$ cat config.mk
export PLATFORM = ihp-sg13g2
export DESIGN_NAME = simon_host_bridge
export DESIGN_NICKNAME = d
export VERILOG_FILES = /design/src/rtl/simon_host_bridge.sv
export SDC_FILE = /design/constraint.sdc
export NUM_CORES = 1
export LEC_CHECK = 0
export ABC_CLOCK_PERIOD_IN_PS = 4000
export BUFFER_PORTS_ARGS = -buffer_cell sg13g2_buf_2
export CAP_MARGIN = 20
export CORE_ASPECT_RATIO = 0.6
export CORE_UTILIZATION = 59
export CTS_CLUSTER_DIAMETER = 60
export CTS_CLUSTER_SIZE = 8
export DETAILED_ROUTE_END_ITERATION = 7
export GPL_TIMING_DRIVEN = 1
export PLACE_DENSITY_LB_ADDON = 0.1
export SLEW_MARGIN = 10
export SYNTH_ARGS = -nofsm -noshare
export SYNTH_HDL_FRONTEND = slang
export SYNTH_SLANG_ARGS = --single-unit
$ cat constraint.sdc
create_clock -name clk -period 4 [get_ports clk]
set_input_delay 0.6 -clock clk [delete_from_list [all_inputs] [get_ports clk]]
set_output_delay 0.6 -clock clk [all_outputs]
set_load 0.05 [all_outputs]
$ cat src/rtl/simon_host_bridge.sv
// Byte-stream host front end for the SIMON cipher controller: assembles key/block
// words from an inbound packet, runs the core handshake and streams the response back.
module simon_host_bridge #(
    parameter int N = 16,
    parameter int M = 4
) (
    input  logic                clk,
    input  logic                nR,
    input  logic [7:0]          rx_data,
    input  logic                rx_valid,
    output logic                rx_ready,
    output logic [7:0]          tx_data,
    output logic                tx_valid,
    input  logic                tx_ready,
    output logic                newData,
    output logic                newKey,
    output logic                enc_dec,
    output logic                readData,
    output logic [1:0][N-1:0]   blockIN,
    output logic [M-1:0][N-1:0] KEY,
    output logic [7:0]          infoIN,
    output logic [7:0]          countIN,
    input  logic                loadData,
    input  logic                doneKey,
    input  logic                doneData,
    input  logic [1:0][N-1:0]   outData,
    input  logic [7:0]          infoOUT,
    input  logic [7:0]          countOUT,
    output logic                busy
);

    localparam int KB   = M * N / 8;
    localparam int DB   = 2 * N / 8;
    localparam int TXB  = 2 + DB;
    localparam int MAXB = (KB > TXB) ? KB : TXB;
    localparam int CW   = $clog2(MAXB + 1);

    localparam logic [CW-1:0] CNT_ZERO = CW'(0);
    localparam logic [CW-1:0] CNT_ONE  = CW'(1);
    localparam logic [CW-1:0] KB_LAST  = CW'(KB - 1);
    localparam logic [CW-1:0] DB_LAST  = CW'(DB - 1);
    localparam logic [CW-1:0] TX_LAST  = CW'(TXB - 1);

    typedef enum logic [3:0] {
        S_HDR   = 4'd0,
        S_CNT   = 4'd1,
        S_KEY   = 4'd2,
        S_DATA  = 4'd3,
        S_ISSUE = 4'd4,
        S_WAIT  = 4'd5,
        S_ACK   = 4'd6,
        S_ERR   = 4'd7,
        S_SEND  = 4'd8
    } state_t;

    state_t              state_q, state_d;
    logic [CW-1:0]       cnt_q, cnt_d;
    logic [7:0]          info_q, info_d;
    logic [7:0]          count_q, count_d;
    logic [M*N-1:0]      key_q, key_d;
    logic [2*N-1:0]      blk_q, blk_d;
    logic [TXB*8-1:0]    txbuf_q, txbuf_d;

    logic                rx_ready_q, rx_ready_d;
    logic                tx_valid_q, tx_valid_d;
    logic [7:0]          tx_data_q, tx_data_d;
    logic                new_data_q, new_data_d;
    logic                new_key_q, new_key_d;
    logic                enc_dec_q, enc_dec_d;
    logic                read_data_q, read_data_d;
    logic                busy_q, busy_d;

    logic                rx_fire_s;
    logic                tx_fire_s;
    logic [CW+2:0]       bidx_s;

    function automatic logic [7:0] pick_byte(input logic [TXB*8-1:0] vec,
                                             input logic [CW-1:0]    idx);
        logic [CW+2:0] bit_idx;
        bit_idx = {idx, 3'b000};
        return vec[bit_idx +: 8];
    endfunction

    assign rx_fire_s = rx_valid && rx_ready_q;
    assign tx_fire_s = tx_valid_q && tx_ready;
    assign bidx_s    = {cnt_q, 3'b000};

    // Next-state, packet assembly and next values of the registered outputs.
    always_comb begin
        state_d = state_q;
        cnt_d   = cnt_q;
        info_d  = info_q;
        count_d = count_q;
        key_d   = key_q;
        blk_d   = blk_q;
        txbuf_d = txbuf_q;

        case (state_q)
            S_HDR: begin
                if (rx_fire_s) begin
                    info_d  = rx_data;
                    cnt_d   = CNT_ZERO;
                    state_d = S_CNT;
                end else begin
                    state_d = S_HDR;
                end
            end
            S_CNT: begin
                if (rx_fire_s) begin
                    count_d = rx_data;
                    cnt_d   = CNT_ZERO;
                    state_d = info_q[1] ? S_KEY : S_DATA;
                end else begin
                    state_d = S_CNT;
                end
            end
            S_KEY: begin
                if (rx_fire_s) begin
                    key_d[bidx_s +: 8] = rx_data;
                    if (cnt_q == KB_LAST) begin
                        cnt_d   = CNT_ZERO;
                        state_d = S_DATA;
                    end else begin
                        cnt_d = cnt_q + CNT_ONE;
                    end
                end else begin
                    state_d = S_KEY;
                end
            end
            S_DATA: begin
                if (rx_fire_s) begin
                    blk_d[bidx_s +: 8] = rx_data;
                    if (cnt_q == DB_LAST) begin
                        cnt_d   = CNT_ZERO;
                        // Without a key in this packet the core must already hold one.
                        state_d = (!info_q[1] && !doneKey) ? S_ERR : S_ISSUE;
                    end else begin
                        cnt_d = cnt_q + CNT_ONE;
                    end
                end else begin
                    state_d = S_DATA;
                end
            end
            S_ISSUE: begin
                if (loadData) begin
                    cnt_d   = CNT_ZERO;
                    state_d = S_WAIT;
                end else begin
                    state_d = S_ISSUE;
                end
            end
            S_WAIT: begin
                if (doneData) begin
                    txbuf_d = {outData, countOUT, infoOUT};
                    cnt_d   = CNT_ZERO;
                    state_d = S_ACK;
                end else begin
                    state_d = S_WAIT;
                end
            end
            S_ACK: begin
                if (!doneData) begin
                    cnt_d   = CNT_ZERO;
                    state_d = S_SEND;
                end else begin
                    state_d = S_ACK;
                end
            end
            S_ERR: begin
                txbuf_d = {{(DB * 8){1'b0}}, count_q, info_q | 8'h80};
                cnt_d   = CNT_ZERO;
                state_d = S_SEND;
            end
            S_SEND: begin
                if (tx_fire_s) begin
                    if (cnt_q == TX_LAST) begin
                        cnt_d   = CNT_ZERO;
                        state_d = S_HDR;
                    end else begin
                        cnt_d = cnt_q + CNT_ONE;
                    end
                end else begin
                    state_d = S_SEND;
                end
            end
            default: begin
                cnt_d   = CNT_ZERO;
                state_d = S_HDR;
            end
        endcase

        rx_ready_d  = (state_d == S_HDR) || (state_d == S_CNT) ||
                      (state_d == S_KEY) || (state_d == S_DATA);
        tx_valid_d  = (state_d == S_SEND);
        tx_data_d   = tx_valid_d ? pick_byte(txbuf_d, cnt_d) : 8'h00;
        new_data_d  = (state_d == S_ISSUE);
        new_key_d   = (state_d == S_ISSUE) && info_d[1];
        enc_dec_d   = (state_d == S_ISSUE) ? info_d[0] : enc_dec_q;
        read_data_d = (state_d == S_ACK);
        busy_d      = (state_d != S_HDR);
    end

    // State, packet registers and output registers; nR clears everything mid-packet.
    always_ff @(posedge clk or negedge nR) begin
        if (!nR) begin
            state_q     <= S_HDR;
            cnt_q       <= CNT_ZERO;
            info_q      <= 8'h00;
            count_q     <= 8'h00;
            key_q       <= '0;
            blk_q       <= '0;
            txbuf_q     <= '0;
            rx_ready_q  <= 1'b0;
            tx_valid_q  <= 1'b0;
            tx_data_q   <= 8'h00;
            new_data_q  <= 1'b0;
            new_key_q   <= 1'b0;
            enc_dec_q   <= 1'b0;
            read_data_q <= 1'b0;
            busy_q      <= 1'b0;
        end else begin
            state_q     <= state_d;
            cnt_q       <= cnt_d;
            info_q      <= info_d;
            count_q     <= count_d;
            key_q       <= key_d;
            blk_q       <= blk_d;
            txbuf_q     <= txbuf_d;
            rx_ready_q  <= rx_ready_d;
            tx_valid_q  <= tx_valid_d;
            tx_data_q   <= tx_data_d;
            new_data_q  <= new_data_d;
            new_key_q   <= new_key_d;
            enc_dec_q   <= enc_dec_d;
            read_data_q <= read_data_d;
            busy_q      <= busy_d;
        end
    end

    assign rx_ready = rx_ready_q;
    assign tx_valid = tx_valid_q;
    assign tx_data  = tx_data_q;
    assign newData  = new_data_q;
    assign newKey   = new_key_q;
    assign enc_dec  = enc_dec_q;
    assign readData = read_data_q;
    assign busy     = busy_q;
    assign blockIN  = blk_q;
    assign KEY      = key_q;
    assign infoIN   = info_q;
    assign countIN  = count_q;

endmodule
$ cat ihp-sg13g2_excerpts/config.mk
# From ihp-sg13g2/config.mk (excerpt)
# A value set with ?= is a default, which the design's own settings replace.
export DONT_USE_CELLS += \
sg13g2_lgcp_1 \
sg13g2_sighold \
sg13g2_slgcp_1 \
sg13g2_dfrbp_2
export MIN_ROUTING_LAYER    ?= Metal2
export MAX_ROUTING_LAYER    ?= Metal5
$ cat ihp-sg13g2_excerpts/tech.lef
# From ihp-sg13g2/lef/sg13g2_tech.lef (excerpt)
LAYER Metal1
  TYPE ROUTING ;
  DIRECTION HORIZONTAL ;
  PITCH 0.42 ;
  WIDTH 0.16 ;
END Metal1
LAYER Metal2
  TYPE ROUTING ;
  DIRECTION VERTICAL ;
  PITCH 0.48 ;
  WIDTH 0.20 ;
END Metal2
LAYER Metal3
  TYPE ROUTING ;
  DIRECTION HORIZONTAL ;
  PITCH 0.42 ;
  WIDTH 0.20 ;
END Metal3
LAYER Metal4
  TYPE ROUTING ;
  DIRECTION VERTICAL ;
  PITCH 0.48 ;
  WIDTH 0.20 ;
END Metal4
LAYER Metal5
  TYPE ROUTING ;
  DIRECTION HORIZONTAL ;
  PITCH 0.42 ;
  WIDTH 0.20 ;
END Metal5
# From ihp-sg13g2/lef/sg13g2_stdcell.lef (excerpt)
SITE CoreSite
  CLASS CORE ;
  SIZE 0.48 BY 3.78 ;
END CoreSite
$ cat ihp-sg13g2_excerpts/setRC.tcl
# From ihp-sg13g2/setRC.tcl (excerpt)
# kohm/um and pF/um, for estimates until the routed wires are extracted.
set_layer_rc -layer Metal2 -resistance 2.53519E-03 -capacitance 1.69121E-04
set_layer_rc -layer Metal3 -resistance 1.54329E-03 -capacitance 1.82832E-04
set_layer_rc -layer Metal4 -resistance 6.31424E-04 -capacitance 1.66454E-04
set_layer_rc -layer Metal5 -resistance 6.84051E-04 -capacitance 8.57431E-05
set_wire_rc -signal -resistance 2.07259E-03 -capacitance 1.73072E-04
set_wire_rc -clock -resistance 2.48603E-03 -capacitance 1.44812E-04
$ cat ihp-sg13g2_excerpts/cells.lib
/* An excerpt, not the whole library; the values are those that the flow read. Cells: for some kinds
   of gate, the type with the most total area after synthesis (run 1). Some cells of the worst setup
   path after layout (run 1) are included. Some of that path's arcs have their delay table, in full.
   Of an arc's conditions, only those that set its delay on the path are kept. Everything else is
   left out. */
/* ihp-sg13g2/lib/sg13g2_stdcell_typ_1p20V_25C.lib */
library (sg13g2_stdcell_typ_1p20V_25C) {
  delay_model : table_lookup;
  capacitive_load_unit (1,pf);
  leakage_power_unit : "1pW";
  time_unit : "1ns";
  voltage_unit : "1V";
  nom_temperature : 25;
  nom_voltage : 1.2;
  operating_conditions (sg13g2_stdcell_typ_1p20V_25C) {
    process : 1;
    temperature : 25;
    voltage : 1.2;
  }
  lu_table_template (TIMING_DELAY_7x7ds1) {
    variable_1 : input_net_transition;
    variable_2 : total_output_net_capacitance;
  }
  cell (sg13g2_a22oi_1) {
    area : 10.8486;
    cell_leakage_power : 138.865;
    pin (Y) {
      direction : "output";
      function : "!((A1*A2)+(B1*B2))";
      timing () {
        related_pin : "B1";
        timing_sense : negative_unate;
        timing_type : combinational;
        when : "(A1 * !A2)";
        cell_fall (TIMING_DELAY_7x7ds1) {
          index_1 ("0.0186, 0.0966, 0.174, 0.3294, 0.6408, 1.263, 2.5074");
          index_2 ("0.001, 0.0234, 0.039, 0.0648, 0.108, 0.18, 0.3");
          values ( \
            "0.0392895, 0.132523, 0.196442, 0.30198, 0.478713, 0.772767, 1.26256", \
            "0.0650739, 0.169775, 0.234439, 0.340291, 0.517098, 0.811561, 1.30114", \
            "0.0807496, 0.201356, 0.269038, 0.376183, 0.553323, 0.847641, 1.33809", \
            "0.101953, 0.253105, 0.329126, 0.443632, 0.624518, 0.919581, 1.40981", \
            "0.129183, 0.333669, 0.427206, 0.559187, 0.756708, 1.06264, 1.55541", \
            "0.164868, 0.452975, 0.575339, 0.742205, 0.976654, 1.3183, 1.8381", \
            "0.213162, 0.613124, 0.787726, 1.0131, 1.31454, 1.73101, 2.32556" \
          );
        }
      }
    }
    pin (A1) {
      direction : "input";
      capacitance : 0.00310361;
    }
    pin (A2) {
      direction : "input";
      capacitance : 0.00309569;
    }
    pin (B1) {
      direction : "input";
      capacitance : 0.00303787;
    }
    pin (B2) {
      direction : "input";
      capacitance : 0.00301539;
    }
  }
  cell (sg13g2_dfrbpq_1) {
    area : 48.9888;
    cell_leakage_power : 510.516;
    pin (Q) {
      direction : "output";
      function : "IQ";
    }
    pin (CLK) {
      direction : "input";
      capacitance : 0.00276968;
    }
    pin (D) {
      direction : "input";
      capacitance : 0.00141962;
    }
    pin (RESET_B) {
      direction : "input";
      capacitance : 0.00508666;
    }
    ff (IQ,IQN) {
      clear : "RESET_B'";
      clocked_on : "CLK";
      next_state : "D";
    }
  }
  cell (sg13g2_mux2_1) {
    area : 18.144;
    cell_leakage_power : 246.339;
    pin (X) {
      direction : "output";
      function : "(!S*A0)+(S*A1)";
      timing () {
        related_pin : "A0";
        timing_sense : positive_unate;
        timing_type : combinational;
        cell_fall (TIMING_DELAY_7x7ds1) {
          index_1 ("0.0186, 0.0966, 0.174, 0.3294, 0.6408, 1.263, 2.5074");
          index_2 ("0.001, 0.0234, 0.039, 0.0648, 0.108, 0.18, 0.3");
          values ( \
            "0.0971854, 0.171616, 0.209093, 0.267538, 0.363944, 0.523848, 0.790087", \
            "0.128783, 0.204304, 0.241968, 0.300432, 0.396833, 0.557041, 0.823281", \
            "0.152721, 0.23051, 0.268471, 0.327405, 0.423886, 0.583899, 0.850116", \
            "0.188436, 0.271403, 0.310242, 0.369712, 0.466601, 0.626813, 0.893201", \
            "0.238917, 0.332161, 0.371955, 0.432103, 0.529344, 0.689808, 0.956511", \
            "0.307178, 0.415934, 0.45792, 0.520382, 0.617178, 0.778138, 1.04525", \
            "0.401057, 0.532151, 0.580746, 0.646987, 0.747363, 0.908586, 1.17439" \
          );
        }
      }
    }
    pin (A0) {
      direction : "input";
      capacitance : 0.00278055;
    }
    pin (A1) {
      direction : "input";
      capacitance : 0.00288461;
    }
    pin (S) {
      direction : "input";
      capacitance : 0.00505031;
    }
  }
  cell (sg13g2_nand2_1) {
    area : 7.2576;
    cell_leakage_power : 81.2456;
    pin (Y) {
      direction : "output";
      function : "!(A*B)";
    }
    pin (A) {
      direction : "input";
      capacitance : 0.00288593;
    }
    pin (B) {
      direction : "input";
      capacitance : 0.00297812;
    }
  }
}
; ---- Use of the excerpt's cells after synthesis (run 1)
[synth_cells_by_type]
columns = cell_type, n, total_area_um2
row1 = dfrbpq_1, 182, 8916.0
row2 = mux2_1, 125, 2268.0
row3 = a22oi_1, 34, 368.9
row4 = nand2_1, 47, 341.1
row5 = types not in the excerpt (29), 246, 2614.6
row6 = all cells, 634, 14508.5

; ---- Cell delays on the worst setup path of the routed design (run 1)
; Extracted parasitics: loads include the wires, and delays are computed at the effective capacitance, not at the whole load.
[layout_launch]
path_kind = register -> register
launch_clock_arrival_ns = 0.3651
[layout_path_arcs]
columns = cell_type, pins, edge_in_out, input_wire_delay_ns, in_slew_ns, fanout, load_pF, cell_delay_ns
row1 = dfrbpq_1, CLK->Q, rise->rise, 0.0000, 0.0248, 7, 0.0395, 0.2686
row2 = nor2b_2, B_N->Y, rise->rise, 0.0009, 0.1651, 7, 0.0306, 0.2267
row3 = a22oi_1, B1->Y, rise->fall, 0.0002, 0.1435, 1, 0.0104, 0.1227
row4 = o21ai_1, A2->Y, fall->rise, 0.0002, 0.0936, 4, 0.0233, 0.2496
row5 = o21ai_1, A1->Y, rise->fall, 0.0004, 0.2566, 2, 0.0477, 0.3411
row6 = inv_16, A->Y, fall->rise, 0.0003, 0.3013, 2, 0.0048, 0.0487
row7 = buf_1, A->X, rise->rise, 0.0000, 0.0472, 8, 0.1161, 0.3829
row8 = mux4_1, S0->X, rise->fall, 0.0060, 0.4738, 1, 0.0173, 0.3811
row9 = mux2_1, A0->X, fall->fall, 0.0004, 0.0924, 1, 0.0032, 0.1344
row10 = nor2b_1, B_N->Y, fall->fall, 0.0000, 0.0367, 1, 0.0021, 0.0693
[layout_capture]
t_arrival_ns = 2.5987
t_required_ns = 4.2427
path_slack_ns = 1.6440

==> summary.txt, run 1 <==
Outcome
  • Outcome: finished with violations
  • Violated checks: max-fanout violations

Worst setup path
  • R2R cell count: 9
  • Arrival time worst endpoint: between 2 and 3 ns
  • Critical Path, Cell by Cell: nor2b_2 > a22oi_1 > o21ai_1 > o21ai_1 > inv_16 > buf_1 > mux4_1 > mux2_1 > nor2b_1
  • Reg2Reg Setup Slack: 1.64 ns
  • Worst reg2reg startpoint: state_q[2]
  • WP depth: 9
  • Cell family with most CP delay: compound AO/OA/AOI/OAI gates
  • Worst-path fanout max: 8
  • CP dominant cell by count: o21ai_1
  • Slowest CP cell: buf_1
  • FF-to-FF End: tx_data[7]
  • Critical Path End: tx_data[7]
  • Endpoint type of the worst setup path: flip-flop
  • Type of origin of the critical path: flip-flop
  • Crit path from: state_q[2]
  • Buf/Inv on CP: 2
  • Max incr delay on CP: 0.38 ns
  • Setup CP Type: flip-flop to flip-flop
  • Worst Path Required: 4.24 ns

Die
  • # Taps: 0
  • Die X-Extent: ~240 um
  • Initial Util: 61.3%
  • Die height: 156 um
  • Cell Rows: 31
  • Core area: 23700 um2
  • Die area: 37200 um2
  • Ports: 190

Layout
  • Area Growth Syn to Fin: 21.6%
  • Fillers: 944
  • Ant diodes: 0
  • Final #Nets: 950
  • Share of layout cells above drive strength 1: 27.6%

STA
  • Clk_skew: between 0.005 and 0.006 ns
  • Max-slew headroom: 69.3%
  • F_max: 0.424 GHz
  • Period utilization: 58.9%
  • Fin. Hold Viols: 0
  • Max-fanout violation count: 1
  • Worst slew pin tran: 0.770 ns
  • Final WS setup: 1.64 ns
  • Setup-failing EPs final: 0
  • RSZ-0062 raised after global routing: no
  • Min Tclk post-route: 2.36 ns
  • Fin Setup TNS: 0 ns
  • Count of pins over their slew limit: 0

Clock tree
  • Postcts setup bufs: 0
  • CTS max path bufs: 3
  • Skew-Pair Late Insertion Delay: 0.37 ns
  • Clock slew seen by the registers of the worst setup and hold paths: ~0.03 ns
  • Root buffer cell: buf_8
  • CTS Hold Bufs: 0
  • TritonCTS buffer count: 49
  • H-tree lvl count: 5
  • CTS Sinks: 182
  • CTS tree: built
  • Post-CTS resize count: 0

Yosys
  • Top post-synthesis cells by area: dfrbpq_1 61%, mux2_1 16%, a22oi_1 2.5%
  • Seq/Total Area, Yosys: between 60% and 70%
  • Area leader, netlist: dfrbpq_1
  • Yosys top cell area share: between 60% and 70%
  • Main synth FF type: dfrbpq_1
  • Mapped cell area: approximately 15000 um2
  • Count leader, synth: dfrbpq_1
  • Synth warnings: 1
  • Mean Syn Cell Area: roughly 23 um2
  • Syn Inst Count: approximately 630
  • Commonest cells in the netlist: 182 x dfrbpq_1, 125 x mux2_1, 47 x nand2_1
  • Netlist cell types: 33
  • Synthesized Nets: approximately 700
  • Yosys reg bits: 182

Placement
  • Placer Congestion: roughly 0.55
  • DP Worst Slack: 1.49 ns
  • Detailed placement HPWL: 25000 um
  • Port Buf Inserts: 189

Route
  • Drt wl/cell: between 30 and 40 um
  • Antenna viol nets, final: 0
  • Vias/cell: 6.32
  • Drt pass-1 iters: 4
  • DRT iter0 DRCs: ~290
  • Final wirelength: between 30000 and 40000 um
  • DRC: 0
  • Via count: 5653

Power
  • Power Density: 438 nW/um2
  • Internal Power: 5500 uW
  • Clock power frac: 22.9%
  • Sw Ratio: 28.8%
  • Peak supply drop: 0.00728 V
  • Seq pwr share: a little under half
  • Leakage power: approximately 0.52 uW
  • Comb pwr share: 30.0%
  • Switching Power: 2220 uW

Global routing
  • Initial antenna violation count: 0
  • Global route total overflow: 0
  • GRT Total Usage: 11.5%
  • Pin count of the biggest net entering global routing: 17
  • Vias in the first global route: 6220
  • First-pass GRT wire length: between 40000 and 50000 um

Job
  • Max-cap violations: 0

Hold path
  • Tightest Hold Check Type: flip-flop to flip-flop
  • WHS Path Cells: 2
stage by stage:
stage          area, um2  cells  util [%]  hold slack [ns]  power [uW]
2_1_floorplan      14500    634         -            0.291        5310
3_3_place_gp       16100    836      67.9            0.299        5910
3_5_place_dp       16100    836      67.9            0.303        5950
4_1_cts            17600    895      74.5            0.311        7730
5_1_grt            17600    895      74.5            0.322        7990
6_report           17600    895      74.5            0.308        7720
placed cells by master (no fill, tap or decap):
cell / n
a221oi_1: 2
a21o_1: 18
mux2_1: 125
a21oi_1: 3
buf_1: 64
inv_16: 1
nor2_2: 2
nor2b_1: 18
a22oi_1: 34
o21ai_1: 16
nor3_1: 4
nor2b_2: 3
nand4_1: 5
xnor2_1: 1
nor4_1: 1
buf_16: 16
buf_8: 33
nand3_1: 10
buf_2: 190
and3_1: 3
nand3b_1: 2
inv_2: 1
and2_1: 24
nand2b_1: 10
nor2_1: 33
mux4_1: 8
dfrbpq_1: 182
or2_1: 1
nand2_1: 47
inv_1: 36
or3_1: 1
mux2_2: 1
cell families (layout without fill, tap and decap cells):
logic type,count (synthesis),in the layout,synth area share (%)
compound gates,73,73,5.51
xor+xnor,1,1,0.100
buf+inv,80,341,5.49
flops,182,182,61.5
mux,134,134,17.9
simple gates,164,164,9.58
layer usage:
layer	track usage, %	wire (um)	vias to the layer above
Metal5	0	0	-
Metal1	-	-	2849
Metal2	25.9	15900	2695
Metal3	20.4	15800	109
Metal4	0	560	0
sequential cells by signal, indices dropped and copies added, names as in the netlist, 4 cells and up:
name / flops
KEY: 64
blockIN: 32
cnt_q: 4
countIN: 8
infoIN: 8
state_q: 4
tx_data: 8
txbuf_q: 48
area by class of cell:
type,instances,area [um2],share of cell area [%]
repair buffers,254,2190,12.4
flip-flops and latches,182,8920,50.5
clock buffers,49,1500,8.53
clock inverters,10,54.4,0.309
multi-input cells,372,4800,27.2
inverters,28,183,1.04
tightest hold or removal path, cell delays in order (launching register included):
cell and delay (ns):
dfrbpq_1 0.18, inv_1 0.04, o21ai_1 0.05
worst min-delay path by stage:
stage / slack [ns] / from / end
floorplan: 0.29 / txbuf_q[16] / txbuf_q[16]
global placement: 0.30 / txbuf_q[27] / txbuf_q[27]
detailed placement: 0.30 / blockIN[30] / blockIN[30]
CTS: 0.31 / blockIN[30] / blockIN[30]
global route: 0.32 / KEY[11] / KEY[11]
finish: 0.31 / blockIN[30] / blockIN[30]
power by group through the flow:
| stage | logic [uW] | registers (uW) | clock network (uW) |
|---|---|---|---|
| after global placement | 2280 | 3640 | 0 |
| after CTS | 2320 | 3640 | 1770 |
| after global routing | 2450 | 3680 | 1860 |
| final | 2320 | 3630 | 1770 |
| after detailed placement | 2310 | 3650 | 0 |
| after floorplan | 1030 | 4270 | 0 |
Note: power is estimated with default switching activity, not from simulation.
==> run 2, diff against run 1 <==
--- a/config.mk
+++ b/config.mk
@@ -5,11 +5,11 @@
 export SDC_FILE = /design/constraint.sdc
 export NUM_CORES = 1
 export LEC_CHECK = 0
-export ABC_CLOCK_PERIOD_IN_PS = 4000
+export ABC_CLOCK_PERIOD_IN_PS = 2400
 export BUFFER_PORTS_ARGS = -buffer_cell sg13g2_buf_2
 export CAP_MARGIN = 20
 export CORE_ASPECT_RATIO = 0.6
-export CORE_UTILIZATION = 59
+export CORE_UTILIZATION = 54
 export CTS_CLUSTER_DIAMETER = 60
 export CTS_CLUSTER_SIZE = 8
 export DETAILED_ROUTE_END_ITERATION = 7
==> constraint.sdc (replaced) <==
create_clock -name clk -period 2.4 [get_ports clk]
set_input_delay 0.36 -clock clk [delete_from_list [all_inputs] [get_ports clk]]
set_output_delay 0.36 -clock clk [all_outputs]
set_load 0.05 [all_outputs]
==> run 2 against run 1 <==
Against the previous run:
- the run still ends with max-fanout violations unresolved
- sequential share of layout area fell by 0.32 points
- via count rose by 1.2%
- sequential power rose by 67%
- global-route usage is 0.46 points lower
- first-iteration DRC count shrank 3.8%
==> summary.txt, run 2 (same netlist as run 1, synthesis figures left out) <==
Clock tree
  • CTS max path bufs: 3 (unchanged)
  • H-tree lvl count: 5 (unchanged)
  • Skew-Pair Late Insertion Delay: 0.37 ns (about the same)
  • CTS Hold Bufs: 0 (unchanged)
  • Post-CTS resize count: 0 (unchanged)
  • CTS Sinks: 182 (unchanged)
  • Clock slew seen by the registers of the worst setup and hold paths: 0.03 ns (about the same)
  • Postcts setup bufs: 0 (unchanged)
  • Root buffer cell: buf_8
  • TritonCTS buffer count: 49 (unchanged)
  • CTS tree: built

Worst setup path
  • Critical Path, Cell by Cell: nor2b_2 > a22oi_1 > o21ai_1 > o21ai_1 > a221oi_1 > buf_4 > buf_1 > nor2_1 > mux2_1 > nor2b_1
  • Arrival time worst endpoint: 2.30 ns (-0.30 ns)
  • Setup CP Type: flip-flop to flip-flop
  • Max incr delay on CP: 0.36 ns (-0.02 ns)
  • Worst-path fanout max: 8 (unchanged)
  • Cell family with most CP delay: compound AO/OA/AOI/OAI gates
  • CP dominant cell by count: o21ai_1
  • Worst Path Required: 2.64 ns (-1.60 ns)
  • Type of origin of the critical path: flip-flop
  • Buf/Inv on CP: 2 (unchanged)
  • Reg2Reg Setup Slack: 0.34 ns (-1.30 ns)
  • Endpoint type of the worst setup path: flip-flop
  • Slowest CP cell: a221oi_1

Die
  • # Taps: 0 (unchanged)
  • Die height: 162 um (+3.5%)
  • Die X-Extent: 247 um (+3.9%)
  • Initial Util: 55.1% (-6.2 points)
  • Die area: 39900 um2 (+7.5%)
  • Ports: 190 (unchanged)
  • Cell Rows: 33 (+6.5%)
  • Core area: 26300 um2 (+11%)

Layout
  • Max reg flops: 64 (unchanged)
  • Final #Nets: 964 (+1.5%)
  • Fin util: 67.4% (-7.1 points)
  • Share of layout cells above drive strength 1: 27.5% (-0.095 points)
  • Area Growth Syn to Fin: 22.4%
  • Commonest non-fill, non-tap cells in the layout: 192 x buf_2, 182 x dfrbpq_1, 125 x mux2_1
  • Ant diodes: 0 (unchanged)
  • Fillers: 1224 (+30%)
  • Commonest non-fill, non-tap cell in the layout: buf_2

STA
  • Period utilization: 85.8% (+27 points)
  • Clk_skew: 0.00678 ns (+0.00151 ns)
  • Count of pins over their slew limit: 0 (unchanged)
  • Final WS setup: 0.342 ns (-1.30 ns)
  • RSZ-0062 raised after global routing: no
  • Worst slew pin tran: 0.558 ns (-0.212 ns)
  • Max-slew headroom: 77.7% (+8.4 points)
  • Fin. Hold Viols: 0 (unchanged)
  • Fin Setup TNS: 0 ns (unchanged)
  • F_max: 0.486 GHz (+14%)
  • Max-fanout violation count: 1 (unchanged)
  • Hold Slack: 0.188 ns (-0.120 ns)
  • Min Tclk post-route: 2.06 ns (-0.298 ns)
  • Setup-failing EPs final: 0 (unchanged)

Outcome
  • Violated checks: max-fanout violations
  • Outcome: finished with violations

Job
  • Max-cap violations: 0 (unchanged)

Global routing
  • Vias in the first global route: 6385 (+2.7%)
  • Initial antenna violation count: 0 (unchanged)
  • First-pass GRT wire length: 49200 um (+2.5%)
  • Pin count of the biggest net entering global routing: 17 (unchanged)
  • GRT Total Usage: 11.0% (-0.46 points)
  • Global route total overflow: 0 (unchanged)

Hold path
  • Tightest Hold Check Type: primary input to flip-flop

Power
  • Sw Ratio: 28.9% (+0.17 points)
  • Pwr Total: 12900 uW (+67%)
  • Switching Power: 3730 uW (+68%)
  • Power Density: 726 nW/um2 (+66%)
  • Comb pwr share: 30.0% (about the same)
  • Seq pwr share: 47.0% (about the same)
  • Internal Power: 9160 uW (+67%)
  • Clock power frac: 23.0% (about the same)
  • Peak supply drop: 0.00911 V (+25%)
  • Leakage power: 0.670 uW (+28%)

Placement
  • Detailed placement HPWL: 26300 um (+5.0%)
  • Placer Congestion: 0.551 (+0.88%)
  • Port Buf Inserts: 189 (unchanged)
  • DP Worst Slack: 0.348 ns (-1.14 ns)

Route
  • Final wirelength: 33200 um (+2.8%)
  • DRT iter0 DRCs: 275 (-3.8%)
  • Antenna viol nets, final: 0 (unchanged)
  • Drt pass-1 iters: 4 (unchanged)
  • DRC: 0 (unchanged)
  • Via count: 5723 (+1.2%)
  • Drt wl/cell: 36.5 um (+1.3%)
  • Vias/cell: 6.30 (-0.32%)
==> run 2: cell count changes in the layout (fill, tap and decap cells not counted), sizes merged <==
| cell | change |
|---|---|
| buf | +14 |
==> run 2: tightest hold or removal path: stages <==
cell and delay (ns):
buf_2 0.06, nand2_1 0.04, nand2_1 0.05
==> run 2: final cells by class <==
class,count,area (um2),share of cell area (%)
Sequential cell,182,8920,50.2
Multi-Input combinational cell,372,4800,27.0
Timing Repair Buffer,268,2300,13.0
Inverter,28,183,1.03
Clock inverter,10,54.4,0.307
Clock buffer,49,1500,8.47
==> run 2: metrics by stage <==
| step | std cells | instance area [um2] |
|---|---|---|
| 6_report | 909 | 17800 |
| 3_3_place_gp | 850 | 16200 |
| 4_1_cts | 909 | 17800 |
| 5_1_grt | 909 | 17800 |
| 2_1_floorplan | 634 | 14500 |
| 3_5_place_dp | 850 | 16200 |
==> run 2: power by group through the flow <==
stage / logic (uW) / registers, uW / clock network, uW
floorplan: 1720 / 7120 / 0
global placement: 3820 / 6070 / 0
detailed placement: 3870 / 6090 / 0
CTS: 3880 / 6060 / 2970
global route: 4090 / 6140 / 3110
finish: 3870 / 6060 / 2970
==> run 2: final timing paths <==
path | to | from | cells after the start
min in group asynchronous | blockIN[4] | nR | 2
hold / removal | txbuf_q[14] | countOUT[6] | 3
setup reg to reg | tx_data[3] | state_q[2] | 10
hold reg to reg | blockIN[9] | blockIN[9] | 1
setup / recovery | tx_data[3] | state_q[2] | 10
max in group asynchronous | KEY[23] | nR | 4
==> run 2: routing by layer <==
| metal | GRT usage (%) | wire length, um | up-vias |
|---|---|---|---|
| Metal1 | - | - | 2878 |
| Metal4 | 0 | 432 | 0 |
| Metal2 | 24.6 | 16200 | 2751 |
| Metal3 | 19.8 | 16600 | 94 |
| Metal5 | 0 | 0 | - |
==> run 3, diff against run 2 <==
--- a/config.mk
+++ b/config.mk
@@ -8,7 +8,8 @@
 export ABC_CLOCK_PERIOD_IN_PS = 2400
 export BUFFER_PORTS_ARGS = -buffer_cell sg13g2_buf_2
 export CAP_MARGIN = 20
-export CORE_ASPECT_RATIO = 0.6
+export CORE_ASPECT_RATIO = 1.75
+export CORE_MARGIN = 20
 export CORE_UTILIZATION = 54
 export CTS_CLUSTER_DIAMETER = 60
 export CTS_CLUSTER_SIZE = 8
==> run 3 against run 2 <==
Against the previous run:
- the run still ends with max-fanout violations unresolved
- sequential share of layout area decreased by 0.067 points
- worst setup slack got worse by 0.10 ns
- largest power group unchanged
- clock power about the same
- utilization increased by 0.69 points
- routed wire length decreased by 1.3%
- cell area increased by 0.13%
- cell count unchanged
- register-to-register slack got worse by 0.10 ns
- largest cell class unchanged
==> summary.txt, run 3 (same netlist as run 1, synthesis figures left out) <==
Outcome
  • Outcome: finished with violations
  • Violated checks: max-fanout violations

Layout
  • Commonest non-fill, non-tap cells in the layout: 192 x buf_2, 182 x dfrbpq_1, 125 x mux2_1
  • Fin cells: 909 (unchanged)
  • Share of layout cells above drive strength 1: 27.7% (+0.22 points)
  • Max reg flops: 64 (unchanged)
  • Fillers: 1169 (-4.5%)
  • Multi-input gate area: 4800 um2 (unchanged)
  • Ant diodes: 0 (unchanged)
  • Area Growth Syn to Fin: 22.5%
  • Final #Nets: 964 (unchanged)
  • Commonest non-fill, non-tap cell in the layout: buf_2
  • Fin util: 68.1% (+0.69 points)
  • Register area: 8920 um2 (unchanged)

Power
  • Clock power frac: 22.9% (about the same)
  • Comb pwr share: 30.1% (about the same)
  • Internal Power: 9160 uW (about the same)
  • Sw Ratio: 28.8% (-0.14 points)
  • Leakage power: 0.662 uW (-1.2%)
  • Seq pwr share: 47.0% (about the same)
  • Peak supply drop: 0.0126 V (+38%)
  • Switching Power: 3700 uW (-0.75%)
  • Power Density: 723 nW/um2 (-0.39%)

Job
  • Max-cap violations: 0 (unchanged)

Route
  • Final wirelength: 32800 um (-1.3%)
  • WL Metal2: 17200 um (+6.1%)
  • Drt wl/cell: 36.0 um (-1.3%)
  • Metal4 Routed Length: 1140 um (+160%)
  • Vias/cell: 6.37 (+1.1%)
  • Via count: 5787 (+1.1%)
  • DRT iter0 DRCs: 264 (-4.0%)
  • Antenna viol nets, final: 0 (unchanged)
  • Metal3 routed WL: 14400 um (-13%)
  • Drt pass-1 iters: 4 (unchanged)
  • DRC: 0 (unchanged)

Clock tree
  • CTS Sinks: 182 (unchanged)
  • CTS max path bufs: 3 (unchanged)
  • TritonCTS buffer count: 49 (unchanged)
  • CTS tree: built
  • Clock slew seen by the registers of the worst setup and hold paths: 0.03 ns (about the same)
  • CTS Hold Bufs: 0 (unchanged)
  • Post-CTS resize count: 0 (unchanged)
  • Skew-Pair Late Insertion Delay: 0.37 ns (about the same)
  • H-tree lvl count: 5 (unchanged)
  • Root buffer cell: buf_8
  • Postcts setup bufs: 0 (unchanged)

Hold path
  • Tightest Hold Check Type: primary input to flip-flop
  • WHS Path Cells: 3 (unchanged)
  • Hold path start: countOUT[6]
  • Hold path endpoint: txbuf_q[14]

Worst setup path
  • Worst Path Required: 2.64 ns (about the same)
  • Reg2Reg Setup Slack: 0.24 ns (-0.10 ns)
  • FF-to-FF End: tx_data[2]
  • Worst-path fanout max: 6 (-2)
  • Endpoint type of the worst setup path: flip-flop
  • Worst reg2reg startpoint: state_q[1]
  • Setup CP Type: flip-flop to flip-flop
  • Type of origin of the critical path: flip-flop
  • R2R cell count: 10 (unchanged)
  • Arrival time worst endpoint: 2.40 ns (+0.10 ns)

Global routing
  • Global route total overflow: 0 (unchanged)
  • Vias in the first global route: 6102 (-4.4%)
  • Initial antenna violation count: 0 (unchanged)
  • First-pass GRT wire length: 47900 um (-2.5%)
  • GRT Total Usage: 10.5% (-0.54 points)
  • Pin count of the biggest net entering global routing: 17 (unchanged)

STA
  • Fin Setup TNS: 0 ns (unchanged)
  • Hold Slack: 0.195 ns (+0.00765 ns)
  • Count of pins over their slew limit: 0 (unchanged)
  • Worst slew pin tran: 0.504 ns (-0.0542 ns)
  • Clk_skew: 0.0105 ns (+0.00376 ns)
  • Fin. Hold Viols: 0 (unchanged)
  • Min Tclk post-route: 2.16 ns (+0.102 ns)
  • Max-fanout violation count: 1 (unchanged)
  • Period utilization: 90.0% (+4.2 points)
  • RSZ-0062 raised after global routing: no
  • Final WS setup: 0.240 ns (-0.102 ns)
  • Max-slew headroom: 79.9% (+2.2 points)
  • Setup-failing EPs final: 0 (unchanged)
  • F_max: 0.463 GHz (-4.7%)

Die
  • # Taps: 0 (unchanged)
  • Initial Util: 55.6% (+0.49 points)
  • Die X-Extent: 164 um (-34%)
  • Cell Rows: 56 (+70%)
  • Die height: 257 um (+59%)
  • Core area: 26100 um2 (-0.88%)
  • Ports: 190 (unchanged)
  • Die area: 42100 um2 (+5.4%)

Placement
  • DP Worst Slack: 0.261 ns (-0.0871 ns)
  • Detailed placement HPWL: 26200 um (-0.23%)
  • Port Buf Inserts: 189 (unchanged)
  • Placed Cells: 850 (unchanged)
  • Placer Congestion: 0.567 (+3.0%)
[run 3: worst max-delay path, cell delays in order, from the launching register on]
cell and delay (ns):
dfrbpq_1 0.22, buf_1 0.14, nor2_2 0.14, nand4_1 0.32
o21ai_1 0.17, o21ai_1 0.07, a221oi_1 0.30, buf_1 0.24
mux4_1 0.23, mux2_1 0.14, nor2b_1 0.07
[run 3: worst max path at each step]
| stage | end | start | depth (start not counted) | slack (ns) |
|---|---|---|---|---|
| 6_report | tx_data[2] | state_q[1] | 10 | 0.24 |
| 5_1_grt | tx_data[4] | state_q[1] | 11 | 0.09 |
| 4_1_cts | tx_data[2] | state_q[1] | 10 | 0.25 |
| 3_5_place_dp | tx_data[2] | state_q[1] | 10 | 0.26 |
| 3_3_place_gp | tx_data[2] | state_q[1] | 10 | 0.40 |
| 2_1_floorplan | tx_data[6] | state_q[3] | 11 | 0.66 |
[run 3: per-layer routing]
layer | vias up | GRT usage [%] | part of all wire (%)
Metal4 | 2 | 0.545 | 3.5
Metal5 | - | 0 | 0.0031
Metal1 | 2880 | - | -
Metal3 | 142 | 15.8 | 44
Metal2 | 2763 | 26.6 | 52
[run 3: cell type report]
class,instances,area share [%]
Inverter,28,1.03
Multi-Input combinational cell,372,27.0
Clock buffer,49,8.46
Sequential cell,182,50.1
Clock inverter,10,0.306
Timing Repair Buffer,268,13.1
[run 3: power by group through the flow]
stage	Sequential, uW	Clock [uW]	Combinational [uW]
floorplan	7120	0	1720
global placement	6060	0	3820
detailed placement	6080	0	3870
CTS	6050	2960	3890
global route	6120	3090	4100
finish	6040	2940	3880
[run 3: metrics by stage]
stage	total power, uW	area [um2]
2_1_floorplan	8840	14500
3_3_place_gp	9880	16200
3_5_place_dp	9960	16200
4_1_cts	12900	17800
5_1_grt	13300	17800
6_report	12900	17800
